===== config.mk =====
export PLATFORM = ihp-sg13g2
export DESIGN_NAME = alu_ctrl_seq
export DESIGN_NICKNAME = d
export VERILOG_FILES = /design/src/rtl/alu_ctrl_seq.sv
export SDC_FILE = /design/constraint.sdc
export NUM_CORES = 1
export LEC_CHECK = 0
export ABC_AREA = 1
export BUFFER_PORTS_ARGS = -buffer_cell sg13g2_buf_1
export CORE_AREA = 20 20 83 86
export CTS_BUF_LIST = sg13g2_buf_16
export CTS_CLUSTER_SIZE = 7
export DETAILED_ROUTE_END_ITERATION = 12
export DIE_AREA = 0 0 103 106
export SLEW_MARGIN = 20
export SYNTH_ARGS = -nofsm -noshare
export SYNTH_HDL_FRONTEND = slang
export SYNTH_SLANG_ARGS = --single-unit

===== constraint.sdc =====
create_clock -name clk -period 1.3 [get_ports clk]
set_clock_uncertainty 0.05 [all_clocks]
set_input_delay 0 -clock clk [delete_from_list [all_inputs] [get_ports clk]]
set_output_delay 0 -clock clk [all_outputs]
set_load 0.05 [all_outputs]

===== src/rtl/alu_ctrl_seq.sv =====
// Registered MIPS ALU control decoder with iterative mult/div sequencing and valid/ready handshake.
// Optional synchronous flush port is enabled by defining ALU_CTRL_FLUSH_EN.
module alu_ctrl_seq #(
  parameter int MUL_LAT = 4,
  parameter int DIV_LAT = 8,
  parameter int CNT_W   = 4
) (
  input  logic       clk,
  input  logic       rst,
`ifdef ALU_CTRL_FLUSH_EN
  input  logic       flush,
`endif
  input  logic       in_valid,
  output logic       in_ready,
  input  logic [5:0] funct,
  input  logic [2:0] unitControl,
  output logic       out_valid,
  output logic [2:0] aluSel,
  output logic       mdStart,
  output logic       mdOp,
  output logic       mdBusy,
  output logic       illegal
);

  localparam logic [CNT_W-1:0] MUL_LOAD = CNT_W'(MUL_LAT - 1);
  localparam logic [CNT_W-1:0] DIV_LOAD = CNT_W'(DIV_LAT - 1);

  typedef enum logic {S_IDLE = 1'b0, S_BUSY = 1'b1} state_t;

  // Returns {multi_cycle, is_div, illegal, sel[2:0]}
  function automatic logic [5:0] decode(input logic [2:0] uc, input logic [5:0] fn);
    logic [5:0] r;
    r = {3'b001, 3'b100};
    case (uc)
      3'b000: begin
        case (fn)
          6'b100000: r = {3'b000, 3'b010};
          6'b100010: r = {3'b000, 3'b110};
          6'b101010: r = {3'b000, 3'b111};
          6'b100100: r = {3'b000, 3'b000};
          6'b100101: r = {3'b000, 3'b001};
          6'b000000: r = {3'b000, 3'b100};
          6'b011000: r = {3'b100, 3'b011};
          6'b011010: r = {3'b110, 3'b101};
          default:   r = {3'b001, 3'b100};
        endcase
      end
      3'b010:  r = {3'b000, 3'b010};
      3'b001:  r = {3'b000, 3'b001};
      3'b011:  r = {3'b000, 3'b000};
      3'b111:  r = {3'b000, 3'b111};
      3'b110:  r = {3'b000, 3'b110};
      default: r = {3'b001, 3'b100};
    endcase
    return r;
  endfunction

  state_t           state_q, state_d;
  logic [CNT_W-1:0] cnt_q, cnt_d;
  logic             out_valid_q, out_valid_d;
  logic [2:0]       alu_sel_q, alu_sel_d;
  logic             md_start_q, md_start_d;
  logic             md_op_q, md_op_d;
  logic             md_busy_q, md_busy_d;
  logic             illegal_q, illegal_d;

  logic             flush_s;
  logic [5:0]       dec_s;
  logic             accept_s;
  logic [CNT_W-1:0] lat_load_s;
  logic             long_op_s;
  logic             done_s;

`ifdef ALU_CTRL_FLUSH_EN
  assign flush_s = flush;
`else
  assign flush_s = 1'b0;
`endif

  assign dec_s      = decode(unitControl, funct);
  assign accept_s   = in_valid && (state_q == S_IDLE) && !flush_s;
  assign lat_load_s = dec_s[4] ? DIV_LOAD : MUL_LOAD;
  // A latency of one has no BUSY phase and completes like a single-cycle op
  assign long_op_s  = dec_s[5] && (lat_load_s != {CNT_W{1'b0}});
  assign done_s     = (cnt_q <= CNT_W'(1));

  always_ff @(posedge clk or posedge rst) begin
    if (rst) begin
      state_q     <= S_IDLE;
      cnt_q       <= {CNT_W{1'b0}};
      out_valid_q <= 1'b0;
      alu_sel_q   <= 3'b100;
      md_start_q  <= 1'b0;
      md_op_q     <= 1'b0;
      md_busy_q   <= 1'b0;
      illegal_q   <= 1'b0;
    end else begin
      state_q     <= state_d;
      cnt_q       <= cnt_d;
      out_valid_q <= out_valid_d;
      alu_sel_q   <= alu_sel_d;
      md_start_q  <= md_start_d;
      md_op_q     <= md_op_d;
      md_busy_q   <= md_busy_d;
      illegal_q   <= illegal_d;
    end
  end

  always_comb begin
    state_d = state_q;
    cnt_d   = cnt_q;
    if (flush_s) begin
      state_d = S_IDLE;
      cnt_d   = {CNT_W{1'b0}};
    end else begin
      case (state_q)
        S_IDLE: begin
          if (accept_s && long_op_s) begin
            state_d = S_BUSY;
            cnt_d   = lat_load_s;
          end else begin
            state_d = S_IDLE;
          end
        end
        S_BUSY: begin
          // Completion happens on the edge that would take the counter to zero
          if (done_s) begin
            state_d = S_IDLE;
            cnt_d   = {CNT_W{1'b0}};
          end else begin
            cnt_d   = cnt_q - CNT_W'(1);
          end
        end
        default: begin
          state_d = S_IDLE;
          cnt_d   = {CNT_W{1'b0}};
        end
      endcase
    end
  end

  always_comb begin
    out_valid_d = 1'b0;
    md_start_d  = 1'b0;
    md_busy_d   = 1'b0;
    alu_sel_d   = alu_sel_q;
    illegal_d   = illegal_q;
    md_op_d     = md_op_q;
    if (flush_s) begin
      md_busy_d = 1'b0;
    end else begin
      case (state_q)
        S_IDLE: begin
          if (accept_s) begin
            md_start_d = dec_s[5];
            if (dec_s[5]) begin
              md_op_d = dec_s[4];
            end else begin
              md_op_d = md_op_q;
            end
            if (long_op_s) begin
              md_busy_d = 1'b1;
            end else begin
              out_valid_d = 1'b1;
              alu_sel_d   = dec_s[2:0];
              illegal_d   = dec_s[3];
            end
          end else begin
            out_valid_d = 1'b0;
          end
        end
        S_BUSY: begin
          if (done_s) begin
            out_valid_d = 1'b1;
            alu_sel_d   = md_op_q ? 3'b101 : 3'b011;
            illegal_d   = 1'b0;
          end else begin
            md_busy_d   = 1'b1;
          end
        end
        default: begin
          out_valid_d = 1'b0;
        end
      endcase
    end
  end

  assign in_ready  = (state_q == S_IDLE);
  assign out_valid = out_valid_q;
  assign aluSel    = alu_sel_q;
  assign mdStart   = md_start_q;
  assign mdOp      = md_op_q;
  assign mdBusy    = md_busy_q;
  assign illegal   = illegal_q;

endmodule

# Word level (Yosys, flattened, before mapping)
# Index checks and enable logic that the tools add are counted.
[word_totals] n_memories=0 ff_bits=13 mem_bits_ro=0 mem_bits_rw=0 word_cells=62 latch_bits=0 out_inout_bits=9 inputBits=12
[op_classes] add_sub_neg=1 n_lt_le_gt_ge=1 n_eq_ne=16 n_mux=27 multipliers=0 div=0 bitwise_logic=1 n_reduce_logical=8 n_shift=0
[ops] operator="$pmux W6 S8" n=1
[ops] operator="$pmux W6 S6" n=1
[ops] operator="$eq A6 B6 Y1 const B" n=5
[ops] operator="$mux W3" n=5
[ops] operator="$eq A6 B5 Y1 const B" n=2
[ops] operator="$mux W1" n=12
[ops] operator="$mux W4" n=2
[ops] operator="$pmux W1 S2" n=4
[ops] operator="$pmux W4 S2" n=1
[ops] operator="$eq A3 B2 Y1 const B" n=2
[ops] operator="$eq A3 B3 Y1 const B" n=2
[ops] operator="$logic_not A6 Y1" n=1
[ops] operator="$ne A2 B1 Y1 const B" n=3
[ops] operator="$pmux W3 S2" n=1
[ops] operator="$reduce_and A3 Y1" n=2
[ops] operator="$le A4 B1 Y1 const B" n=1
[ops] operator="$reduce_bool A4 Y1" n=1
[ops] operator="$sub A4 B1 Y4 const B" n=1
[ops] operator="$eq A3 B1 Y1 const B" n=1
[ops] operator="$logic_and A1 B1 Y1" n=3
[ops] operator="$logic_not A3 Y1" n=1
[ops] operator="$ne A2 B2 Y1 const B" n=1
[ops] operator="$not A1 Y1" n=1

# Longest topological paths before layout
# Gate-level depths: netlist (run 1).
[depth] ltp_word=9 depth_mapped=10 ltp_nobuf=10

# Least setup slack after synthesis (run 1)
# No wires, ideal clock.
[synth_timing] kind="reg-to-reg" start="register mdBusy (netlist name)" end="register cnt_q[2]" stages_incl_launch_ff=6 required_time_ns=1.132 path_slack_ns=-0.012 setup_ns=0.118 period_less_slack_ns=1.312 n_path_buf=0 arrival_ns=1.145 path_cell_list="dfrbpq_1 -> inv_1 -> nor2_1 -> nand3_1 -> a21oi_1 -> nand2b_1"
[synth_rtl] element="to (signal assigned)" line_no="90" source="cnt_q <= {CNT_W{1'b0}};"
[synth_rtl] element="to (signal assigned)" line_no="99" source="cnt_q <= cnt_d;"
[synth_rtl] element="to (decl)" line_no="59" source="logic [CNT_W-1:0] cnt_q, cnt_d;"

==> results.md, run 1 <==
* Final Setup Violations at 0
* Final wirelength at roughly 2500 um
* DRT iter0 DRCs at 17
* Rel. slew slack at between 90% and 100%
* Slew @ Worst Pin at between 0.2 and 0.25 ns
* DR vias at 722
* Tcrit/Tclk final at about four fifths
* Switching fraction of total power at 20.17%
* Post-CTS setup buffers at 0
* CP max FO at 8
* Fin worst setup slack at 0.2695 ns
* CTS Buffer Depth at 2
* Ratio of cells with drive above 1 in the final layout at 11.28%
* RSZ-0062 raised after global routing: no
* Root buffer cell: buf_16
* ANT cells at 0
* CTS buffer count at 3
* Worst Path Arrival at ~0.98 ns
* Netlist cell types at 19
* Total global-route track usage at under 10%
* Status: completed
* Seq/Total Area, Yosys at a little over two fifths
* Placed cells at 130
* Metal2 wire length at approximately 1400 um
* CTS clk-pin slew, worst paths at ~0.020 ns
* NumNets Final at 147
* Largest net degree at the start of global routing at 9
* Antenna Violating Nets Remaining at 0
* Clock power frac at a little over a third
* CTS H-tree lvls at 1
* Routed wl Metal3 at between 1000 and 1500 um
* GP Congestion at ~0.48
* # resized after CTS at 0
* Final Power at about 1.2 mW
* Final core occ at 44.42%
* Grt ovf at 0
* Top delay family on crit path: simple AND/OR/NAND/NOR gates
* Setup WS pre-CTS at 0.2935 ns
* Pins over their fanout limit at 0
* Core area at between 3000 and 4000 um^2
* Number of I/O pins at 21
* Combinational group share of total power at between 10% and 20%
* Worst skew pair latency at between 0.1 and 0.15 ns
* Die X-Extent at between 100 and 150 um
* Die Ht at 106 um
* Area Overhead vs Synth at 20.94%
* DR top layer: Metal4
* CP max stage cell: dfrbpq_1
* Power Internal at 0.9655 mW
* Power Dens Cells at 721.5 nW/um^2
* Area of the die at 10920 um^2
* DP HPWL at 2163 um
* Rows at 16
* Final min period at about 1.0 ns
* Peak VDD IR at around 11000 uV
* Crit. End Element: flip-flop
* Non-Filler Instances at about 130
* Cells after synthesis at roughly 110
* Startpoint types: flip-flop
* Setup TNS at 0 ns
* Max Cap Violations at 0
* Wire length on Metal4 at ~3 um
* Min-Delay Path Class: primary input to flip-flop
* Design Area, Final at between 1500 and 2000 um^2
* Syn_area_per_cell at between 10 and 15 um^2
* Crit path buffers/inverters at 1
* Initial antenna violation count at 0
* Yosys reg bits at 12
* Vias in the first global route at ~740
* Final hold violations at 0
* Synth warn at 1
* Post-placement cell area at 1540 um^2
* Crit Path Category: flip-flop to flip-flop
* Leakage at around 140 nW
* Initial Util at roughly 37%
* Crit-path cells: inv_2 > nor2_1 > nand3_1 > a21oi_1 > nand2b_1
* Clk sink count at 12
* Fin Hold WS at between 0.05 and 0.06 ns
* Syn_nets at around 120
* Tapcell Cnt at 0
* Final slew viol count at 0
* Via density at approximately 5.4
* Post-CTS Hold Buffers at 0
* First-pass GRT wire length at between 4000 and 5000 um
* CP required at around 1.3 ns
* Sw power at 0.2439 mW
* Iteration count of the initial detailed-routing pass at 4
* Slowest stage delay, CP at 0.29 ns
* Residual DRC at 0
* Wire per inst at about 19 um
* Peak Freq at between 0.9 and 1 GHz
* Sequential Power Share at approximately 50%
* Post-synthesis instance area at ~1400 um^2
* CTS tree: done
* # port buffers at 20
==> layout by cell type, fill, tap and decap left out <==
cell type	count
buf_1	21
o21ai_1	4
nand4_1	2
nand2_2	1
nand2_1	26
inv_1	11
nor3_1	2
dfrbpq_1	12
a21oi_1	5
a21oi_2	1
nand2b_1	2
nor2_1	14
and2_1	1
and3_1	2
nor2_2	5
nor2b_2	1
buf_16	3
nor2b_1	1
nand3_1	15
nor3_2	1
inv_2	3
==> registers in the layout, summed over array words and instances, names as in the netlist <==
name       cells
out_valid      1
mdStart        1
mdBusy         1
cnt_q          4
mdOp           1
illegal        1
aluSel         3
==> cells by family (layout without fill, tap and decap cells) <==
kind of cell | count (synthesis) | in the layout | share of synthesized area, %
DFF | 12 | 12 | 42.41
and+or+nand+nor | 73 | 73 | 44.90
AOI/OAI and AO/OA | 10 | 10 | 6.937
buffers and inverters | 14 | 38 | 5.759
==> path summary, 6_finish.rpt <==
kind                       startpoint        end  slack [ns]  cells after the start
hold / removal               in_valid    mdStart        0.05                      3
hold reg to reg              cnt_q[3]   cnt_q[3]        0.23                      1
max in group asynchronous         rst   cnt_q[0]        0.80                      3
min in group asynchronous         rst  aluSel[2]        0.14                      2
setup reg to reg               mdBusy   cnt_q[2]        0.27                      5
setup / recovery               mdBusy   cnt_q[2]        0.27                      5
==> power by group through the flow <==
stage | Clock (mW) | Combinational [mW] | Sequential [mW]
final | 0.439 | 0.161 | 0.610
after global routing | 0.460 | 0.180 | 0.616
after CTS | 0.445 | 0.162 | 0.610
after detailed placement | 0 | 0.161 | 0.613
after global placement | 0 | 0.160 | 0.613
after floorplan | 0 | 0.0934 | 0.631
==> area by class of cell <==
class	count	area, um^2
multi-input cells	83	718.5
inverters	14	81.65
clock buffers	3	136.1
repair buffers	21	152.4
flip-flops and latches	12	587.9
fillers	249	2097
==> layer usage <==
layer   up-vias  track usage (%)
Metal1      410                -
Metal2      309            9.195
Metal3        3            5.563
Metal4        0                0
Metal5        -                0
==> cells in the mapped netlist (all sizes together) <==
| cell | count | area [um^2] |
|---|---|---|
| nor2b | 2 | 21.77 |
| nand4 | 2 | 21.77 |
| o21ai | 4 | 36.29 |
| a21oi | 6 | 59.88 |
| nor2 | 19 | 156.0 |
| nand2b | 2 | 18.14 |
| nand3 | 15 | 136.1 |
| and3 | 2 | 25.40 |
| and2 | 1 | 9.072 |
| inv | 14 | 79.83 |
| nor3 | 3 | 34.47 |
| dfrbpq | 12 | 587.9 |
| nand2 | 27 | 199.6 |
==> tightest hold or removal path, delay by kind of cell <==
family,cells,cell delay (ns)
buf+inv,1,0.08
simple gates,2,0.10
Note: power is estimated with default switching activity, not from simulation.
==> inputs of run 2 (changes only) <==
==> constraint.sdc (replaced) <==
create_clock -name clk -period 1 [get_ports clk]
set_clock_uncertainty 0.05 [all_clocks]
set_input_delay 0 -clock clk [delete_from_list [all_inputs] [get_ports clk]]
set_output_delay 0 -clock clk [all_outputs]
set_load 0.05 [all_outputs]
==> results.md, run 2 (synthesis gave the netlist of run 1 again) <==
* GP Congestion at 0.4778 (was 0.4777)
* Die X-Extent at 103 um (unchanged)
* Worst reg-to-reg path cell count at 5 (unchanged)
* Rel. slew slack at 91.21% (was 90.90%)
* CTS Buffer Depth at 2 (unchanged)
* RSZ-0062 raised after global routing: no (unchanged)
* Wire per inst at 19.27 um (was 19.17 um)
* Min-Delay Path Class: primary input to flip-flop (unchanged)
* Worst Path Arrival at 0.83 ns (was 0.98 ns)
* CP required at 0.95 ns (was 1.25 ns)
* Final Setup Violations at 0 (unchanged)
* Flop-to-flop setup slack at 0.12 ns (was 0.27 ns)
* Rows at 16 (unchanged)
* Antenna Violating Nets Remaining at 0 (unchanged)
* DR vias at 746 (was 722)
* Area Overhead vs Synth at 24.48% (was 20.94%)
* Max Cap Violations at 0 (unchanged)
* CTS buffer count at 3 (unchanged)
* Total global-route track usage at 3.718% (was 3.555%)
* CP max FO at 8 (unchanged)
* Initial antenna violation count at 0 (unchanged)
* Number of I/O pins at 21 (unchanged)
* Clk sink count at 12 (unchanged)
* Largest reg by FF count: cnt_q (unchanged)
* Vias in the first global route at 782 (was 739)
* CTS clk-pin slew, worst paths at 0.02 ns (about the same)
* Area of the die at 10920 um^2 (unchanged)
* Worst skew pair latency at 0.12 ns (about the same)
* Via density at 5.406 (was 5.429)
* Max reg flops at 4 (unchanged)
* Crit. End Element: flip-flop (unchanged)
* ANT cells at 0 (unchanged)
* Commonest non-fill, non-tap cell in the layout: nand2_1 (unchanged)
* Commonest non-fill, non-tap cells in the layout: 26 x nand2_1, 24 x buf_1, 15 x nand3_1, 14 x nor2_1, 12 x inv_1 (was 26 x nand2_1, 21 x buf_1, 15 x nand3_1, 14 x nor2_1, 12 x dfrbpq_1)
* Core area at 3774 um^2 (unchanged)
* NumNets Final at 151 (was 147)
* Final min period at 0.8802 ns (was 1.031 ns)
* Peak Freq at 1.136 GHz (was 0.9704 GHz)
* Ratio of cells with drive above 1 in the final layout at 13.04% (was 11.28%)
* Iteration count of the initial detailed-routing pass at 4 (unchanged)
* Root buffer cell: buf_16 (unchanged)
* Initial Util at 36.73% (unchanged)
* Post-CTS Hold Buffers at 0 (unchanged)
* Residual DRC at 0 (unchanged)
* Tcrit/Tclk final at 88.02% (was 79.27%)
* Post-CTS setup buffers at 0 (unchanged)
* Power Dens Cells at 923.4 nW/um^2 (was 721.5 nW/um^2)
* CP max stage cell: dfrbpq_2 (was dfrbpq_1)
* Hold Path Depth at 3 (unchanged)
* Pins over their fanout limit at 0 (unchanged)
* DP HPWL at 2274 um (was 2163 um)
* Post-placement cell area at 1577 um^2 (was 1540 um^2)
* Leakage at 131.6 nW (was 135.5 nW)
* Largest net degree at the start of global routing at 9 (unchanged)
* Crit-path cells: inv_4 > nor2_1 > nand3_1 > a21oi_1 > nand2b_1 (was inv_2 > nor2_1 > nand3_1 > a21oi_1 > nand2b_1)
* Grt ovf at 0 (unchanged)
* Peak VDD IR at 5117 uV (was 10570 uV)
* # port buffers at 20 (unchanged)
* Tapcell Cnt at 0 (unchanged)
* CTS H-tree lvls at 1 (unchanged)
* Status: completed (unchanged)
* Die Ht at 106 um (unchanged)
* Startpoint types: flip-flop (unchanged)
* Multi-input logic area at 725.8 um^2 (was 718.5 um^2)
* CTS tree: done (unchanged)
* First-pass GRT wire length at 4579 um (was 4269 um)
* Slowest stage delay, CP at 0.23 ns (was 0.29 ns)
* Final hold violations at 0 (unchanged)
* Setup TNS at 0 ns (unchanged)
* FF/Latch Area at 589.7 um^2 (was 587.9 um^2)
* Final slew viol count at 0 (unchanged)
* Final wirelength at 2659 um (was 2549 um)
* Fillers at 257 (was 249)
* Slew @ Worst Pin at 0.2204 ns (was 0.2283 ns)
* DRT iter0 DRCs at 23 (was 17)
* Crit Path Category: flip-flop to flip-flop (unchanged)
* Design Area, Final at 1725 um^2 (was 1677 um^2)
## run 2: cell types whose count changed in the layout (fill, tap and decap cells not counted), sizes merged
cell  change
buf       +4
inv       +1
## run 2: routing by layer
metal | routed length [um] | part of all wire (%) | up-vias | GRT usage, %
Metal4 | 40 | 1.5 | 0 | 0
Metal1 | - | - | 420 | -
Metal3 | 1078 | 41 | 10 | 5.332
Metal2 | 1541 | 58 | 316 | 10.30
Metal5 | 0 | 0 | - | 0
## run 2: path summary, 6_finish.rpt
check | startpoint | endpoint
min in group asynchronous | rst | aluSel[1]
max in group asynchronous | rst | cnt_q[3]
min | in_valid | mdStart
min reg2reg | cnt_q[3] | cnt_q[3]
max | mdBusy | cnt_q[2]
max reg2reg | mdBusy | cnt_q[2]
## run 2: critical path, delay by kind of cell, from the launching register on
kind | cells | cell delay (ns)
AND/OR/NAND/NOR | 3 | 0.34
flip-flops | 1 | 0.23
AO/OA/AOI/OAI | 1 | 0.09
buffers and inverters | 1 | 0.06
## run 2: metrics by stage
step	worst slack [ns]	total power [mW]	utilization, %	cells	hold WS (ns)
2_1_floorplan	0.03689	0.9428	-	109	0.05748
6_report	0.1198	1.593	45.72	138	0.05507
3_3_place_gp	0.07463	1.007	41.78	134	0.1816
3_5_place_dp	0.04218	1.020	41.78	134	0.1863
5_1_grt	0.06245	1.654	45.72	138	0.07923
4_1_cts	0.05110	1.602	45.53	138	0.05933
## run 2: what timing repair did
item | CTS | global route
endpoints found under the setup margin | 0 | 2
gates resized for setup | 0 | 1
endpoints found under the hold margin | 0 | 0
## run 2: final cells by class
cell class	instances	area share, %
inverter	14	4.942
timing repair buffer	25	10.62
multi-input combinational	83	42.06
clock buffer	3	7.886
sequential	12	34.17
clock inverter	1	0.3155
## run 2: where the power goes
part / internal (mW) / switching [mW]
registers: 0.755 / 0.0439
clock network: 0.439 / 0.136
logic: 0.0702 / 0.150
==> inputs of run 3 (changes only) <==
--- a/config.mk
+++ b/config.mk
@@ -5,7 +5,6 @@
 export SDC_FILE = /design/constraint.sdc
 export NUM_CORES = 1
 export LEC_CHECK = 0
-export ABC_AREA = 1
 export BUFFER_PORTS_ARGS = -buffer_cell sg13g2_buf_1
 export CORE_AREA = 20 20 83 86
 export CTS_BUF_LIST = sg13g2_buf_16
==> results.md, run 3 <==
* Wire per inst at 21.74 um (was 19.27 um)
* Commonest non-fill, non-tap cell in the layout: buf_1 (was nand2_1)
* CTS clk-pin slew, worst paths at 0.02 ns (about the same)
* Die X-Extent at 103 um (unchanged)
* GR Util Metal2 at 8.874% (was 10.30%)
* Peak VDD IR at 1216 uV (was 5117 uV)
* Reg2reg start: mdBusy (unchanged)
* # resized after CTS at 0 (unchanged)
* Synth warn at 1 (unchanged)
* Antenna Violating Nets Remaining at 0 (unchanged)
* CP required at 0.95 ns (about the same)
* Initial antenna violation count at 0 (unchanged)
* Tapcell Cnt at 0 (unchanged)
* Tcrit/Tclk final at 87.81% (was 88.02%)
* DR vias at 644 (was 746)
* Crit-path cells: buf_1 > nor3_2 > nand4_1 > nand2_2 > buf_1 > nand3_1 > nand3_1 (was inv_4 > nor2_1 > nand3_1 > a21oi_1 > nand2b_1)
* Startpoint types: primary input (was flip-flop)
* Synth top area share at 46.42% (was 42.41%)
* Peak Freq at 1.139 GHz (was 1.136 GHz)
* Sequential Power Share at 49.4% (was 50.1%)
* Flop-to-flop setup slack at 0.15 ns (was 0.12 ns)
* Global-route track usage on Metal4 at 0% (unchanged)
* Post-synth top flop: dfrbpq_1 (unchanged)
* Leakage at 143.9 nW (was 131.6 nW)
* Grt ovf at 0 (unchanged)
* Worst skew pair latency at 0.12 ns (about the same)
* Power Dens Cells at 970.3 nW/um^2 (was 923.4 nW/um^2)
* Final core occ at 42.55% (was 45.72%)
* Initial Util at 33.56% (was 36.73%)
* Status: completed (unchanged)
* Synth top area cells: dfrbpq_1 46%, nand3_1 5.7%, o21ai_1 5.7% (was dfrbpq_1 42%, nand2_1 14%, nand3_1 9.8%)
* Via density at 5.649 (was 5.406)
* Metal3 GRT Util at 5.497% (was 5.332%)
* Post-synth top area cell: dfrbpq_1 (unchanged)
* Final slew viol count at 0 (unchanged)
* Residual DRC at 0 (unchanged)
* Max reg flops at 4 (unchanged)
* GP Congestion at 0.5388 (was 0.4778)
* Setup TNS at 0 ns (unchanged)
* Area of the die at 10920 um^2 (unchanged)
* CP max stage cell: nand4_1 (was dfrbpq_2)
* Post-CTS setup buffers at 0 (unchanged)
* Final min period at 0.8781 ns (was 0.8802 ns)
* CTS buffer count at 3 (unchanged)
* CP max FO at 8 (unchanged)
* Post-CTS Hold Buffers at 0 (unchanged)
* Rows at 16 (unchanged)
* Crit. End Element: flip-flop (unchanged)
* Die Ht at 106 um (unchanged)
* Clk sink count at 12 (unchanged)
* # port buffers at 20 (unchanged)
* Total global-route track usage at 3.468% (was 3.718%)
* Combinational group share of total power at 13.5% (was 13.8%)
* RSZ-0062 raised after global routing: no (unchanged)
* Iteration count of the initial detailed-routing pass at 4 (unchanged)
* Pins over their fanout limit at 0 (unchanged)
* Netlist cell types at 26 (was 19)
* Final Power at 1.558 mW (was 1.593 mW)
* Ratio of cells with drive above 1 in the final layout at 14.91% (was 13.04%)
* Commonest non-fill, non-tap cells in the layout: 26 x buf_1, 11 x dfrbpq_1, 8 x inv_1, 8 x nand3_1, 8 x o21ai_1 (was 26 x nand2_1, 24 x buf_1, 15 x nand3_1, 14 x nor2_1, 12 x inv_1)
* Yosys reg bits at 12 (unchanged)
* Min-Delay Path Class: primary input to flip-flop (unchanged)
* Gr busiest metal: Metal2 (unchanged)
* CTS Buffer Depth at 2 (unchanged)
* Area Overhead vs Synth at 26.79% (was 24.48%)
* Syn_nets at 96 (was 121)
* Root buffer cell: buf_16 (unchanged)
* Seq/Total Area, Yosys at 46.42% (was 42.41%)
* Vias in the first global route at 700 (was 782)
* Commonest cells post-synth: 12 x dfrbpq_1, 8 x inv_1, 8 x nand3_1, 8 x o21ai_1 (was 26 x nand2_1, 15 x nand3_1, 14 x nor2_1, 12 x dfrbpq_1, 12 x inv_1)
* Core area at 3774 um^2 (unchanged)
* NumNets Final at 127 (was 151)
* CTS tree: done (unchanged)
* Slowest stage delay, CP at 0.24 ns (was 0.23 ns)
* Syn_area_per_cell at 15.08 um^2 (was 12.72 um^2)
* Worst reg-to-reg path cell count at 4 (was 5)
* First-pass GRT wire length at 4197 um (was 4579 um)
* Post-synthesis instance area at 1266 um^2 (was 1386 um^2)
* Sw power at 0.3033 mW (was 0.3293 mW)
* Largest reg by FF count: cnt_q (unchanged)
* Number of I/O pins at 21 (unchanged)
* Crit Path Category: primary input to flip-flop (was flip-flop to flip-flop)
* Worst Path Arrival at 0.83 ns (about the same)
* Clock power frac at 37.2% (was 36.1%)
* Critical path launch point: unitControl[1] (was mdBusy)
* ANT cells at 0 (unchanged)
* Switching fraction of total power at 19.47% (was 20.66%)
* Max Cap Violations at 0 (unchanged)
* Rel. slew slack at 90.91% (was 91.21%)
* Reg2reg end: illegal (was cnt_q[2])
* Largest net degree at the start of global routing at 9 (unchanged)
* DP HPWL at 2069 um (was 2274 um)
* Power Internal at 1.255 mW (was 1.264 mW)
* DRT iter0 DRCs at 50 (was 23)
* Slew @ Worst Pin at 0.2278 ns (was 0.2204 ns)
* CTS H-tree lvls at 1 (unchanged)
* Final wirelength at 2478 um (was 2659 um)
* Final hold violations at 0 (unchanged)
* Critical path destination: aluSel[1] (was cnt_q[2])
* Final Setup Violations at 0 (unchanged)
* Cells after synthesis at 84 (was 109)
* Top-count cell post-synth: dfrbpq_1 (was nand2_1)
## run 3: cell count changes in the layout (fill, tap and decap cells not counted), moves of 2 or more
cell,change
nand2b_1,+2
nor2_2,-4
inv_2,-2
o21ai_1,+4
a22oi_1,+3
nand2_1,-23
nand3_1,-7
buf_1,+2
inv_1,-4
or3_1,+2
nor2_1,-8
## run 3: worst min path at each step
stage,startpoint,slack (ns),depth (start not counted),end
after floorplan,funct[1],0.04,2,mdOp
after global placement,in_valid,0.23,4,mdStart
after detailed placement,in_valid,0.24,4,mdStart
after CTS,in_valid,0.11,4,mdStart
after global routing,in_valid,0.12,4,mdStart
final,in_valid,0.11,4,mdStart
## run 3: power groups by stage
stage	logic, mW	clock network [mW]	registers [mW]
floorplan	0.107	0	0.790
global placement	0.197	0	0.769
detailed placement	0.204	0	0.771
CTS	0.206	0.585	0.767
global route	0.230	0.609	0.776
finish	0.210	0.579	0.769
## run 3: final cells by class
type / count / area, um^2
inverters: 9 / 59.88
flip-flops and latches: 12 / 589.7
clock buffers: 3 / 136.1
multi-input cells: 62 / 616.9
repair buffers: 27 / 197.8
clock inverters: 1 / 5.443
fillers: 237 / 2168
## run 3: per-layer routing
metal   share of wire, %  routed length [um]  up-vias
Metal2                51                1274      281
Metal3                48                1196        4
Metal1                 -                   -      359
Metal4              0.28                   7        0
Metal5                 0                   0        -
## run 3: through the flow
| step | cell area, um^2 | hold WS [ns] | std cells | setup slack (ns) |
|---|---|---|---|---|
| final | 1606 | 0.1136 | 114 | 0.1219 |
| after detailed placement | 1457 | 0.2356 | 110 | -0.002788 |
| after global routing | 1606 | 0.1220 | 114 | 0.009272 |
| after floorplan | 1274 | 0.04447 | 84 | 0.01762 |
| after CTS | 1598 | 0.1085 | 114 | 0.1007 |
| after global placement | 1457 | 0.2321 | 110 | 0.01404 |
## run 3: logic make-up (layout without fill, tap and decap cells)
group           count (synthesis)  after routing  synth area share [%]
compound gates                 18             18                 13.60
simple gates                   44             44                 34.53
buf+inv                        10             40                 5.445
flops                          12             12                 46.42
## run 3: worst max-delay path: cells and delay by family
kind / cells / cell delay, ns
buf+inv: 2 / 0.21
simple gates: 5 / 0.62
